<file path="src/rtl/verificador_paridade.sv">
// Even-parity checker for 9-bit words with a one-entry output register,
// saturating counters and an error-burst alarm built when VERIFICADOR_ALARME_EN is defined.
`timescale 1ns/1ps
module verificador_paridade #(
  parameter int LIMIAR_ALARME = 3,
  parameter int LARGURA_CONT  = 8
) (
  input  logic                    clk,
  input  logic                    rst_n,
  input  logic [8:0]              entrada,
  input  logic                    entrada_valida,
  output logic                    entrada_pronta,
  output logic [7:0]              saida_dados,
  output logic                    saida_erro,
  output logic                    saida_valida,
  input  logic                    saida_pronta,
  output logic [LARGURA_CONT-1:0] cont_palavras,
  output logic [LARGURA_CONT-1:0] cont_erros,
  output logic                    alarme,
  input  logic                    limpar_alarme
);

  localparam logic [LARGURA_CONT-1:0] CONT_UM    = LARGURA_CONT'(1);
  localparam logic [LARGURA_CONT-1:0] CONT_CHEIO = '1;

  function automatic logic [LARGURA_CONT-1:0] incr_sat(input logic [LARGURA_CONT-1:0] v);
    incr_sat = (v == CONT_CHEIO) ? v : v + CONT_UM;
  endfunction

  logic       erro_p0;
  logic       aceita_p0;
  logic       vld_p1;
  logic [7:0] dados_p1;
  logic       erro_p1;
  logic [LARGURA_CONT-1:0] palavras_p1;
  logic [LARGURA_CONT-1:0] erros_p1;

  assign erro_p0        = ^entrada;
  assign entrada_pronta = !vld_p1 || saida_pronta;
  assign aceita_p0      = entrada_valida && entrada_pronta;

  // p0 -> p1: output register and counters
  always_ff @(posedge clk or negedge rst_n) begin
    if (!rst_n) begin
      vld_p1   <= 1'b0;
      dados_p1 <= '0;
      erro_p1  <= 1'b0;
    end else if (aceita_p0) begin
      vld_p1   <= 1'b1;
      dados_p1 <= entrada[7:0];
      erro_p1  <= erro_p0;
    end else if (saida_pronta) begin
      vld_p1   <= 1'b0;
    end
  end

  always_ff @(posedge clk or negedge rst_n) begin
    if (!rst_n) begin
      palavras_p1 <= '0;
      erros_p1    <= '0;
    end else if (aceita_p0) begin
      palavras_p1 <= incr_sat(palavras_p1);
      if (erro_p0)
        erros_p1  <= incr_sat(erros_p1);
    end
  end

  assign saida_valida  = vld_p1;
  assign saida_dados   = dados_p1;
  assign saida_erro    = erro_p1;
  assign cont_palavras = palavras_p1;
  assign cont_erros    = erros_p1;

`ifdef VERIFICADOR_ALARME_EN
  typedef enum logic [1:0] {NORMAL, SUSPEITA, ALARME} estado_t;

  localparam logic [7:0] LIMIAR = 8'(LIMIAR_ALARME);

  function automatic logic [7:0] seq_sat(input logic [7:0] v);
    seq_sat = (v >= LIMIAR) ? LIMIAR : v + 8'd1;
  endfunction

  estado_t    estado_p1, estado_prox;
  logic [7:0] seq_p1, seq_prox;
  logic       alarme_p1;

  always_comb begin
    estado_prox = estado_p1;
    seq_prox    = seq_p1;
    if (limpar_alarme) begin
      estado_prox = NORMAL;
      seq_prox    = 8'd0;
    end else if (aceita_p0) begin
      seq_prox = erro_p0 ? seq_sat(seq_p1) : 8'd0;
      // ALARME is sticky; only the clear above leaves it
      if (estado_p1 != ALARME) begin
        if (seq_prox == LIMIAR)
          estado_prox = ALARME;
        else if (seq_prox == 8'd0)
          estado_prox = NORMAL;
        else
          estado_prox = SUSPEITA;
      end
    end
  end

  // p0 -> p1: alarm state
  always_ff @(posedge clk or negedge rst_n) begin
    if (!rst_n) begin
      estado_p1 <= NORMAL;
      seq_p1    <= 8'd0;
      alarme_p1 <= 1'b0;
    end else begin
      estado_p1 <= estado_prox;
      seq_p1    <= seq_prox;
      alarme_p1 <= (estado_prox == ALARME);
    end
  end

  assign alarme = alarme_p1;
`else
  logic unused_limpar;
  assign unused_limpar = limpar_alarme;
  assign alarme        = 1'b0;
`endif

endmodule

</file>
<file path="config.mk">
export PLATFORM = asap7
export DESIGN_NAME = verificador_paridade
export DESIGN_NICKNAME = d
export VERILOG_FILES = /design/src/rtl/verificador_paridade.sv
export SDC_FILE = /design/constraint.sdc
export NUM_CORES = 1
export LEC_CHECK = 0
export ABC_AREA = 1
export ABC_CLOCK_PERIOD_IN_PS = 210
export BUFFER_PORTS_ARGS = -buffer_cell BUFx2_ASAP7_75t_R
export CAP_MARGIN = 20
export CORE_ASPECT_RATIO = 0.75
export CORE_MARGIN = 2
export CORE_UTILIZATION = 43
export CORNER = BC
export CTS_CLUSTER_DIAMETER = 30
export DETAILED_ROUTE_END_ITERATION = 10
export PLACE_DENSITY = 0.65
export SLEW_MARGIN = 10
export SYNTH_ARGS = -nofsm -noshare
export SYNTH_HDL_FRONTEND = slang
export SYNTH_SLANG_ARGS = --single-unit
export TNS_END_PERCENT = 50
</file>
<file path="constraint.sdc">
# times in ps, capacitances in fF
create_clock -name clk -period 210 [get_ports clk]
set_input_delay 31.5 -clock clk [delete_from_list [all_inputs] [get_ports clk]]
set_output_delay 31.5 -clock clk [all_outputs]
set_load 5 [all_outputs]
</file>
---- Word-level counts from Yosys, hierarchy flattened ----
Cells that the tools add are included.
operators by class
  add/subtract/negate cells ............... 2
  multiply operators ...................... 0
  divide/modulo/power cells ............... 0
  $lt $le $gt $ge ......................... 0
  eq/ne operators ......................... 2
  shift-type cells ........................ 0
  multiplexer cells ....................... 2
  bitwise gates (word level) .............. 2
  reductions and logical operators ........ 7
operators by type and width
  cell                   number
  $add A8 B1 Y8 const B  2
  $eq A8 B8 Y1 const B   2
  $reduce_xor A9 Y1      1
  $reduce_and A3 Y1      1
  $mux W1                2
  $not A1 Y1             2
  $reduce_and A2 Y1      1
  $reduce_bool A2 Y1     1
  $logic_and A1 B1 Y1    1
  $logic_not A1 Y1       1
  $logic_or A1 B1 Y1     1
storage, ports and cells
  register bits after elaboration ......... 26
  latch bits .............................. 0
  memory bits (writable) .................. 0
  bits in read-only memories .............. 0
  logic and storage cells ................. 20
  memories kept ........................... 0

---- Depth between registers and ports, before layout ----
Gate-level depths: netlist (run 1).
  depth in word-level cells ............... 4
  depth in mapped cells ................... 8
  depth with buffers taken out ............ 8

---- Least setup slack after synthesis (run 1) ----
No wires, ideal clock.
  path kind ............................... flip-flop to flip-flop
  from .................................... reg palavras_p1[2] (netlist: cont_palavras[2])
  to ...................................... reg palavras_p1[0] (netlist: cont_palavras[0])
  setup time .............................. 14.7 ps
  data arrival time ....................... 188.8 ps
  slack ................................... 6.5 ps
  stages on the path, launching flop included .. 8
  path buffers ............................ 0
  clock period less this slack ............ 203.5 ps
  cells stage by stage .................... DFFASRHQNx1 > INVx2 > AND2x2 > NAND2x1 > NOR2x1 > AND3x2 > NOR2x2 > XOR2x2
on the way
  word-level cells in the longest chain between the ends .. 3
ends and longest elaborated chain
  element                      RTL line  text
  start, declared              35        logic [LARGURA_CONT-1:0] palavras_p1;
  start signal, assigned       62        palavras_p1 <= incr_sat(palavras_p1);
  $eq A8 B8 Y1                 27        incr_sat = (v == CONT_CHEIO) ? v : v + CONT_UM;
  $not A1 Y1 (no line)         n/a
  $reduce_and A2 Y1 (no line)  n/a
No other way between the ends.
A chain may end at the register's enable or synchronous reset.

---- Worst setup path in the final report (run 1) ----
  from .................................... reg palavras_p1[0] (netlist: cont_palavras[0])
  to ...................................... reg palavras_p1[0] (netlist: cont_palavras[0])
on the way
  word-level cells in the longest chain between the ends .. 3
ends and longest elaborated chain
  element
  branches (longest 3 deep; another with $add A8 B1 Y8)
Parallel ways; which one is timed is not known.

==> impl_metrics.env, run 1 <==
export IMPL_place_gp_congestion=0.529
export IMPL_grt_pass1_wl_um=706
export IMPL_fin_skew_ps=3.74
export IMPL_syn_mean_instance_area_um2=0.138
export IMPL_nets=262
export IMPL_overflow=0
export IMPL_rows=23
export IMPL_leakagePower_nw=15.6
export IMPL_drt_iter0_drc=34
export IMPL_ys_ff_latch=26
export IMPL_postCtsSetupBuffers=0
export IMPL_synth_top_area_share_pct=39.8
export IMPL_report_final_slew_viol_count=0
export IMPL_routed_via_density=5.26
export IMPL_final_cell_count_no_fill=293
export IMPL_grt_max_degree=27
export IMPL_port_buffers=39
export IMPL_vdd_ir_drop_max_mv=7.31
export IMPL_drtAntennaViolNets=0
export IMPL_drtPass1Iterations=2
export IMPL_critPathCaptureType="flop"
export IMPL_vias=1541
export IMPL_die_h_um=10.6
export IMPL_seq_area_frac_synth_pct=39.8
export IMPL_crit_type="reg -> reg"
export IMPL_placed_cells_incl_taps=289
export IMPL_crit_path_max_incr_delay_ps=54
export IMPL_crit_top_cell="NOR2x1"
export IMPL_core_area_um2=54.0
export IMPL_synthToLayoutAreaGrowth_pct=22.5
export IMPL_syn_inst=180
export IMPL_die_area_um2=135
export IMPL_clock_sinks=26
export IMPL_violations="hold timing"
export IMPL_dp_hpwl_um=363
export IMPL_synth_area_um2=24.8
export IMPL_crit_fanout=8
export IMPL_diodes=0
export IMPL_yosysTopAreaCell="DFFASRHQNx1"
export IMPL_clock_path_buffers=2
export IMPL_setup_viol=0
export IMPL_wl_per_cell_um=1.44
export IMPL_crit_required_ps=238
export IMPL_fin_area_um2=30.3
export IMPL_wl_m2_um=176
export IMPL_synth_most_common_cell="INVx1"
export IMPL_clk_pin_slew_ps=32
export IMPL_worst_slack_ps=8.48
export IMPL_synth_area_leaders="DFFASRHQNx1 40%, OAI21x1 10%, XOR2x2 10%"
export IMPL_synthTopCellsByCount="30 x INVx1, 26 x DFFASRHQNx1, 24 x NAND2x1"
export IMPL_final_hold_violation_count=2
export IMPL_yosysUniqueCellTypes=24
export IMPL_drive_gt1_share_pct=31.6
export IMPL_crit_buf_inv=0
export IMPL_ys_warn_count=1
export IMPL_hold_ws_ps=-1.70
export IMPL_grt_usage_pct=4.04
export IMPL_die_w_um=12.8
export IMPL_m4WireLength_um=49
export IMPL_cp_start_kind="flop"
export IMPL_ctsHoldBuffers=0
export IMPL_crit_family="simple AND/OR/NAND/NOR gates"
export IMPL_async_reset_ff_share_pct=100
export IMPL_post_dp_cell_area_um2=29.9
export IMPL_synth_ff_type="DFFASRHQNx1"
export IMPL_outcome="complete, but fails checks"
export IMPL_ctsRootBufferMaster="BUFx2"
export IMPL_hold_path_class="in -> async"
export IMPL_drc=0
export IMPL_clk_latency_ps=38
export IMPL_rsz0062_at_grt="no"
export IMPL_ctsHtreeMaxLevel=1
export IMPL_worst_path_max_delay_cell="DFFASRHQNx1"
export IMPL_path_cells="NOR2x1 -> AND2x2 -> NAND2x1 -> NOR2x1 -> AND3x2 -> NOR2x2 -> XOR2x2"
export IMPL_pre_cts_ws_ps=9.33
export IMPL_start_util_pct=45.9
export IMPL_tns_ps=0
export IMPL_fill_cells=346
export IMPL_tightest_slew_ps=87.1
export IMPL_first_global_vias=1485
export IMPL_routed_wirelength_um=423
export IMPL_arrival_ps=230
export IMPL_cts_buffers=3
export IMPL_cap_violations=0
export IMPL_power_density_mw_per_mm2=24600
export IMPL_ctsResizeCount=0
export IMPL_route_m3_wl_um=184
export IMPL_post_route_period_util_pct=96.0
export IMPL_cts_tree="done"
export IMPL_max_slew_margin_pct=72.8
export IMPL_period_needed_ps=202
export IMPL_fmax_ghz=4.96
export IMPL_ios=42
==> cells by family (layout without fill, tap and decap cells) <==
kind of cell / count (synthesis) / in the layout / share of synthesized area (%)
buf+inv: 38 / 80 / 7.83
simple gates: 56 / 56 / 22.0
flops: 26 / 26 / 39.8
xor+xnor: 22 / 22 / 14.4
other cells: 2 / 27 / 0.353
compound gates: 36 / 36 / 15.7
==> per-layer routing <==
| metal | vias to the layer above | global-route usage (%) | share of wire (%) |
|---|---|---|---|
| M7 | - | 0 | 0 |
| M6 | 0 | 0 | 0 |
| M2 | 803 | 8.89 | 42 |
| M4 | 21 | 2.75 | 12 |
| M5 | 0 | 0.945 | 2.8 |
| M3 | 64 | 7.23 | 43 |
| M1 | 653 | - | - |
==> final timing paths <==
path | from | to | slack, ps | cells after the start
max | cont_palavras[0] | cont_palavras[0] | 8 | 7
min | rst_n | saida_dados[5] | -2 | 1
max reg2reg | cont_palavras[0] | cont_palavras[0] | 8 | 7
min reg2reg | cont_erros[7] | cont_erros[7] | 37 | 1
max in group asynchronous | rst_n | cont_erros[5] | 188 | 1
min in group clk | saida_pronta | saida_valida | 10 | 3
==> cell usage in the layout, fill, tap and decap left out, drive strengths merged <==
master      n
TIELO       1
NAND2      26
BUF        46
TIEHI      26
NOR2       13
XOR2       18
NAND3       3
INV        34
DFFASRHQN  26
OAI21      22
XNOR2       4
AND3       10
AO21       11
AND2        3
AOI21       3
AND4        1
==> through the flow <==
stage	util [%]	hold WS [ps]	power, mW
after global routing	56.2	0.196	0.777
after global placement	55.5	37.5	0.657
after detailed placement	55.5	37.8	0.660
final	56.2	-1.70	0.745
after CTS	56.2	0.929	0.755
after floorplan	-	14.6	0.579
==> sequential cells by signal, indices dropped and copies added (netlist names) <==
name           cells
saida_erro         1
saida_valida       1
saida_dados        8
cont_palavras      8
cont_erros         8
==> where the power goes <==
| group | internal [mW] | switching, mW |
|---|---|---|
| logic | 0.166 | 0.236 |
| clock network | 0.0411 | 0.0560 |
| registers | 0.210 | 0.0362 |
| total | 0.417 | 0.328 |
==> cell type report <==
class,instances,area [µm²],area share (%)
multi-input cells,114,12.9,42.5
flip-flops and latches,26,9.86,32.5
repair buffers,42,3.11,10.2
inverters,34,1.57,5.19
well taps,46,1.34,4.42
tie cells,27,1.18,3.89
clock buffers,4,0.394,1.30
(Power assumes the default switching activity.)
==> run 2: changes to the inputs <==
--- a/config.mk
+++ b/config.mk
@@ -15,7 +15,7 @@
 export CORNER = BC
 export CTS_CLUSTER_DIAMETER = 30
 export DETAILED_ROUTE_END_ITERATION = 10
-export PLACE_DENSITY = 0.65
+export PLACE_DENSITY = 0.67
 export SLEW_MARGIN = 10
 export SYNTH_ARGS = -nofsm -noshare
 export SYNTH_HDL_FRONTEND = slang
==> run 2 against run 1 <==
The run now ends clean. Critical path type unchanged. Clock power shrank 1%. Worst setup slack gained 1.4 ps. Highest routed layer unchanged. Count of clock-buffer cells in the layout is the same.
==> impl_metrics.env, run 2 (synthesized netlist as in run 1, its figures left out) <==
export IMPL_reg2reg_from="cont_palavras[0]"
export IMPL_cts_buffers=3
export IMPL_die_h_um=10.6
export IMPL_first_global_vias=1427
export IMPL_final_hold_violation_count=0
export IMPL_clk_latency_ps=37
export IMPL_arrival_ps=228
export IMPL_place_gp_congestion=0.534
export IMPL_period_needed_ps=200
export IMPL_ios=42
export IMPL_drc=0
export IMPL_grt_pass1_wl_um=699
export IMPL_drtAntennaViolNets=0
export IMPL_clock_sinks=26
export IMPL_routed_via_density=5.47
export IMPL_pwr_share_comb_pct=53.9
export IMPL_crit_buf_inv=0
export IMPL_crit_family="simple AND/OR/NAND/NOR gates"
export IMPL_tightest_slew_ps=86.9
export IMPL_critPathCaptureType="flop"
export IMPL_crit_required_ps=238
export IMPL_postCtsSetupBuffers=0
export IMPL_grt_max_degree=27
export IMPL_overflow=0
export IMPL_reg2reg_to="cont_palavras[0]"
export IMPL_fmax_ghz=5.00
export IMPL_die_w_um=12.8
export IMPL_cp_start_kind="flop"
export IMPL_vdd_ir_drop_max_mv=6.63
export IMPL_post_route_period_util_pct=95.3
export IMPL_cts_tree="done"
export IMPL_tns_ps=0
export IMPL_routed_wirelength_um=424
export IMPL_wl_per_cell_um=1.45
export IMPL_nets=262
export IMPL_setup_viol=0
export IMPL_rr_worst_depth=7
export IMPL_synthToLayoutAreaGrowth_pct=22.5
export IMPL_fin_area_um2=30.3
export IMPL_vias=1604
export IMPL_rows=23
export IMPL_cap_violations=0
export IMPL_port_buffers=39
export IMPL_total_power_mw=0.744
export IMPL_die_area_um2=135
export IMPL_max_slew_margin_pct=72.9
export IMPL_worst_path_max_delay_cell="DFFASRHQNx1"
export IMPL_grt_busiest_layer="M2"
export IMPL_hold_path_class="in -> async"
export IMPL_diodes=0
export IMPL_grt_use_m3_pct=6.66
export IMPL_pwr_share_clk_pct=12.9
export IMPL_intPower_mw=0.417
export IMPL_dp_hpwl_um=354
export IMPL_rsz0062_at_grt="no"
export IMPL_power_density_mw_per_mm2=24500
export IMPL_ctsHtreeMaxLevel=1
export IMPL_start_util_pct=45.9
export IMPL_path_cells="NOR2x1 -> AND2x2 -> NAND2x1 -> NOR2x1 -> AND3x2 -> NOR2x2 -> XOR2x2"
export IMPL_crit_fanout=8
export IMPL_power_frac_seq_pct=33.2
export IMPL_crit_path_max_incr_delay_ps=54
export IMPL_report_final_slew_viol_count=0
export IMPL_clk_pin_slew_ps=31
export IMPL_core_area_um2=54.0
export IMPL_ctsHoldBuffers=0
export IMPL_most_common_layout_cells="42 x BUFx2, 30 x INVx1, 26 x DFFASRHQNx1, 26 x TIEHIx1, 24 x NAND2x1"
export IMPL_crit_top_cell="NOR2x1"
export IMPL_final_common_cell="BUFx2"
export IMPL_netSwitchingPower_mw=0.327
export IMPL_post_dp_cell_area_um2=29.9
export IMPL_fin_skew_ps=2.90
export IMPL_swShare_pct=43.9
export IMPL_utilization_pct=56.2
export IMPL_ctsRootBufferMaster="BUFx2"
export IMPL_drive_gt1_share_pct=31.6
export IMPL_ctsResizeCount=0
export IMPL_r2r_slack_ps=10
export IMPL_leakagePower_nw=15.6
export IMPL_clock_path_buffers=2
export IMPL_outcome="completed"
export IMPL_drt_iter0_drc=29
export IMPL_crit_type="reg -> reg"
export IMPL_use_m2_pct=9.13
export IMPL_drtPass1Iterations=2
export IMPL_grt_usage_pct=3.94
export IMPL_grtUsagem4_pct=3.07
[run 2: stage by stage]
stage / worst slack [ps] / std cells / hold WS, ps
5_1_grt: 4.90 / 293 / 2.08
3_5_place_dp: 10.0 / 289 / 37.7
4_1_cts: 10.7 / 293 / 1.75
3_3_place_gp: 10.6 / 289 / 37.4
2_1_floorplan: 6.54 / 205 / 14.6
6_report: 9.91 / 293 / 1.58
[run 2: how the worst max path moves through the flow]
stage                            end  cells after the start  slack [ps]              from
finish              cont_palavras[0]                      7          10  cont_palavras[0]
global placement       cont_erros[5]                      8          11        entrada[5]
CTS                 cont_palavras[0]                      7          11  cont_palavras[0]
floorplan           cont_palavras[0]                      7           7  cont_palavras[2]
global route        cont_palavras[0]                      7           5  cont_palavras[1]
detailed placement     cont_erros[5]                      8          10        entrada[5]
[run 2: power by group through the flow]
stage	clock [mW]	sequential [mW]	combinational (mW)
2_1_floorplan	0	0.249	0.330
3_3_place_gp	0	0.252	0.404
3_5_place_dp	0	0.252	0.406
4_1_cts	0.0989	0.247	0.407
5_1_grt	0.104	0.250	0.422
6_report	0.0959	0.247	0.401
[run 2: metal layers]
| layer | routed length [µm] | vias to the layer above |
|---|---|---|
| M4 | 57 | 17 |
| M6 | 0 | 0 |
| M5 | 9 | 0 |
| M2 | 179 | 852 |
| M3 | 178 | 82 |
| M7 | 0 | - |
| M1 | - | 653 |
[run 2: layout make-up]
| class | count | area (µm²) |
|---|---|---|
| fill | 322 | 23.6 |
| tie | 27 | 1.18 |
| timing repair buffer | 42 | 3.11 |
| sequential | 26 | 9.86 |
| multi-input combinational | 114 | 12.9 |
| tap | 46 | 1.34 |
| inverter | 34 | 1.57 |
| clock buffer | 4 | 0.394 |
==> run 3: changes to the inputs <==
--- a/config.mk
+++ b/config.mk
@@ -5,7 +5,6 @@
 export SDC_FILE = /design/constraint.sdc
 export NUM_CORES = 1
 export LEC_CHECK = 0
-export ABC_AREA = 1
 export ABC_CLOCK_PERIOD_IN_PS = 210
 export BUFFER_PORTS_ARGS = -buffer_cell BUFx2_ASAP7_75t_R
 export CAP_MARGIN = 20
@@ -15,7 +14,7 @@
 export CORNER = BC
 export CTS_CLUSTER_DIAMETER = 30
 export DETAILED_ROUTE_END_ITERATION = 10
-export PLACE_DENSITY = 0.67
+export PLACE_DENSITY = 0.68
 export SLEW_MARGIN = 10
 export SYNTH_ARGS = -nofsm -noshare
 export SYNTH_HDL_FRONTEND = slang
==> run 3 against run 2 <==
Core utilization grew 4.5 points. Count of clock-buffer cells in the layout decreased by 1. Clock skew up 0.33 ps. Critical endpoint is now cont_erros[1]. Largest cell class is now sequential cells.
==> impl_metrics.env, run 3 <==
export IMPL_outcome="completed"
export IMPL_tightest_slew_ps=85.5
export IMPL_core_area_um2=41.4
export IMPL_overflow=0
export IMPL_period_needed_ps=203
export IMPL_hold_path_class="in -> async"
export IMPL_cap_violations=0
export IMPL_power_density_mw_per_mm2=30800
export IMPL_post_route_period_util_pct=96.9
export IMPL_max_slew_margin_pct=73.3
export IMPL_die_h_um=9.81
export IMPL_grt_max_degree=27
export IMPL_drtAntennaViolNets=0
export IMPL_crit_required_ps=233
export IMPL_critPathCaptureType="flop"
export IMPL_grt_pass1_wl_um=630
export IMPL_cts_buffers=3
export IMPL_start_util_pct=46.8
export IMPL_crit_fanout=7
export IMPL_vias=1280
export IMPL_first_global_vias=1214
export IMPL_rows=20
export IMPL_netSwitchingPower_mw=0.328
export IMPL_ctsRootBufferMaster="BUFx2"
export IMPL_nets=216
export IMPL_crit_top_cell="OR3x1"
export IMPL_seq_area_frac_synth_pct=50.9
export IMPL_clk_pin_slew_ps=30
export IMPL_die_w_um=11.7
export IMPL_async_reset_ff_share_pct=100
export IMPL_ctsHtreeMaxLevel=1
export IMPL_fill_cells=228
export IMPL_pwr_share_comb_pct=54.0
export IMPL_yosysTopAreaCell="DFFASRHQNx1"
export IMPL_synth_most_common_cell="INVx1"
export IMPL_clock_path_buffers=2
export IMPL_diodes=0
export IMPL_m4WireLength_um=46
export IMPL_grt_usage_pct=4.19
export IMPL_clock_sinks=26
export IMPL_hold_ws_ps=2.10
export IMPL_ctsHoldBuffers=0
export IMPL_wl_per_cell_um=1.60
export IMPL_ys_ff_latch=26
export IMPL_port_buffers=39
export IMPL_place_gp_congestion=0.516
export IMPL_arrival_ps=227
export IMPL_final_hold_violation_count=0
export IMPL_rsz0062_at_grt="no"
export IMPL_dp_hpwl_um=317
export IMPL_syn_inst=129
export IMPL_rr_worst_depth=6
export IMPL_worst_slack_ps=6.55
export IMPL_cts_tree="done"
export IMPL_drt_iter0_drc=40
export IMPL_synthTopCellsByCount="29 x INVx1, 26 x DFFASRHQNx1, 11 x AND2x2"
export IMPL_fin_skew_ps=3.23
export IMPL_leakagePower_nw=12.7
export IMPL_die_area_um2=115
export IMPL_synth_area_um2=19.4
export IMPL_final_common_cell="BUFx2"
export IMPL_report_final_slew_viol_count=0
export IMPL_wl_m2_um=150
export IMPL_setup_viol=0
export IMPL_top_layer_used="M5"
export IMPL_cp_start_kind="flop"
export IMPL_synth_top_area_share_pct=50.9
export IMPL_drc=0
export IMPL_drive_gt1_share_pct=38.5
export IMPL_yosysUniqueCellTypes=20
export IMPL_pwr_share_clk_pct=9.3
export IMPL_worst_path_max_delay_cell="DFFASRHQNx1"
export IMPL_drtPass1Iterations=4
export IMPL_synthToLayoutAreaGrowth_pct=29.8
export IMPL_routed_via_density=5.33
export IMPL_utilization_pct=60.7
export IMPL_pre_cts_ws_ps=3.81
export IMPL_synth_ff_type="DFFASRHQNx1"
export IMPL_path_depth=6
export IMPL_crit_family="simple AND/OR/NAND/NOR gates"
export IMPL_intPower_mw=0.446
export IMPL_route_m3_wl_um=168
export IMPL_crit_buf_inv=0
export IMPL_swShare_pct=42.3
export IMPL_vdd_ir_drop_max_mv=8.78
export IMPL_syn_mean_instance_area_um2=0.150
export IMPL_tns_ps=0
export IMPL_power_frac_seq_pct=36.7
export IMPL_clk_latency_ps=36
export IMPL_crit_type="reg -> reg"
export IMPL_path_cells="OR4x1 -> OR3x1 -> OR3x1 -> NAND2x2 -> OR3x2 -> XNOR2x1"
export IMPL_crit_path_max_incr_delay_ps=49
export IMPL_synth_area_leaders="DFFASRHQNx1 51%, XNOR2x1 8.1%, XNOR2x2 6.6%"
export IMPL_fmax_ghz=4.92
export IMPL_routed_wirelength_um=384
export IMPL_most_common_layout_cells="42 x BUFx2, 29 x INVx1, 26 x DFFASRHQNx1, 26 x TIEHIx1, 11 x AND2x2"
export IMPL_ys_warn_count=1
export IMPL_ios=42
run 3: changes by cell type after synthesis, moves of 8 or more:
cell     previous run  this run
AND2x2              3        11
OAI21x1            22         4
NAND2x1            24         2
NOR2x1             12         2
XOR2x2             16         1
OR3x1               0        10
AND3x1              9         0
XNOR2x1             0         9
run 3: kinds of logic (layout without fill, tap and decap cells):
group           count (synthesis)  in the layout  share of synthesized area [%]
other cells                     2             27                          0.452
compound gates                 17             17                           8.58
buf+inv                        32             78                           7.68
simple gates                   34             34                           16.8
xor+xnor                       18             18                           15.6
flops                          26             26                           50.9
run 3: power by group through the flow:
stage	logic (mW)	clock network (mW)	registers, mW
global placement	0.410	0	0.289
detailed placement	0.415	0	0.291
floorplan	0.291	0	0.296
global route	0.438	0.0781	0.287
CTS	0.416	0.0729	0.285
finish	0.418	0.0718	0.284
run 3: final cells by class:
class	instances	area [µm²]	area share, %
Timing Repair Buffer	46	3.46	13.7
Sequential cell	26	9.86	39.2
Multi-Input combinational cell	69	7.99	31.8
Tie cell	27	1.18	4.70
Tap cell	40	1.17	4.64
Inverter	29	1.27	5.05
Clock buffer	3	0.219	0.870
run 3: repair_timing:
item | 4_1_cts | 5_1_grt
pin swaps | 0 | 1
setup buffers | 0 | 2
setup endpoints to repair | 4 | 5
resized for setup | 1 | 0
run 3: worst paths after layout:
kind / slack (ps) / from / to
setup / recovery: 7 / cont_erros[3] / cont_erros[1]
min in group clk: 4 / entrada_valida / saida_valida
setup reg to reg: 7 / cont_erros[3] / cont_erros[1]
hold / removal: 2 / rst_n / saida_dados[7]
max in group asynchronous: 187 / rst_n / cont_palavras[6]
hold reg to reg: 39 / cont_palavras[7] / cont_palavras[7]
run 3: stage by stage:
step	cells	instance area, µm²	power (mW)
6_report	240	25.1	0.774
5_1_grt	240	25.1	0.803
4_1_cts	238	25.0	0.774
3_5_place_dp	235	24.7	0.706
3_3_place_gp	235	24.7	0.699
2_1_floorplan	154	20.5	0.587
run 3: metal layers:
layer | global-route usage, % | vias to the layer above
M1 | - | 491
M2 | 9.38 | 688
M3 | 7.40 | 79
M4 | 2.62 | 22
M5 | 1.34 | 0
M6 | 0 | 0
M7 | 0 | -
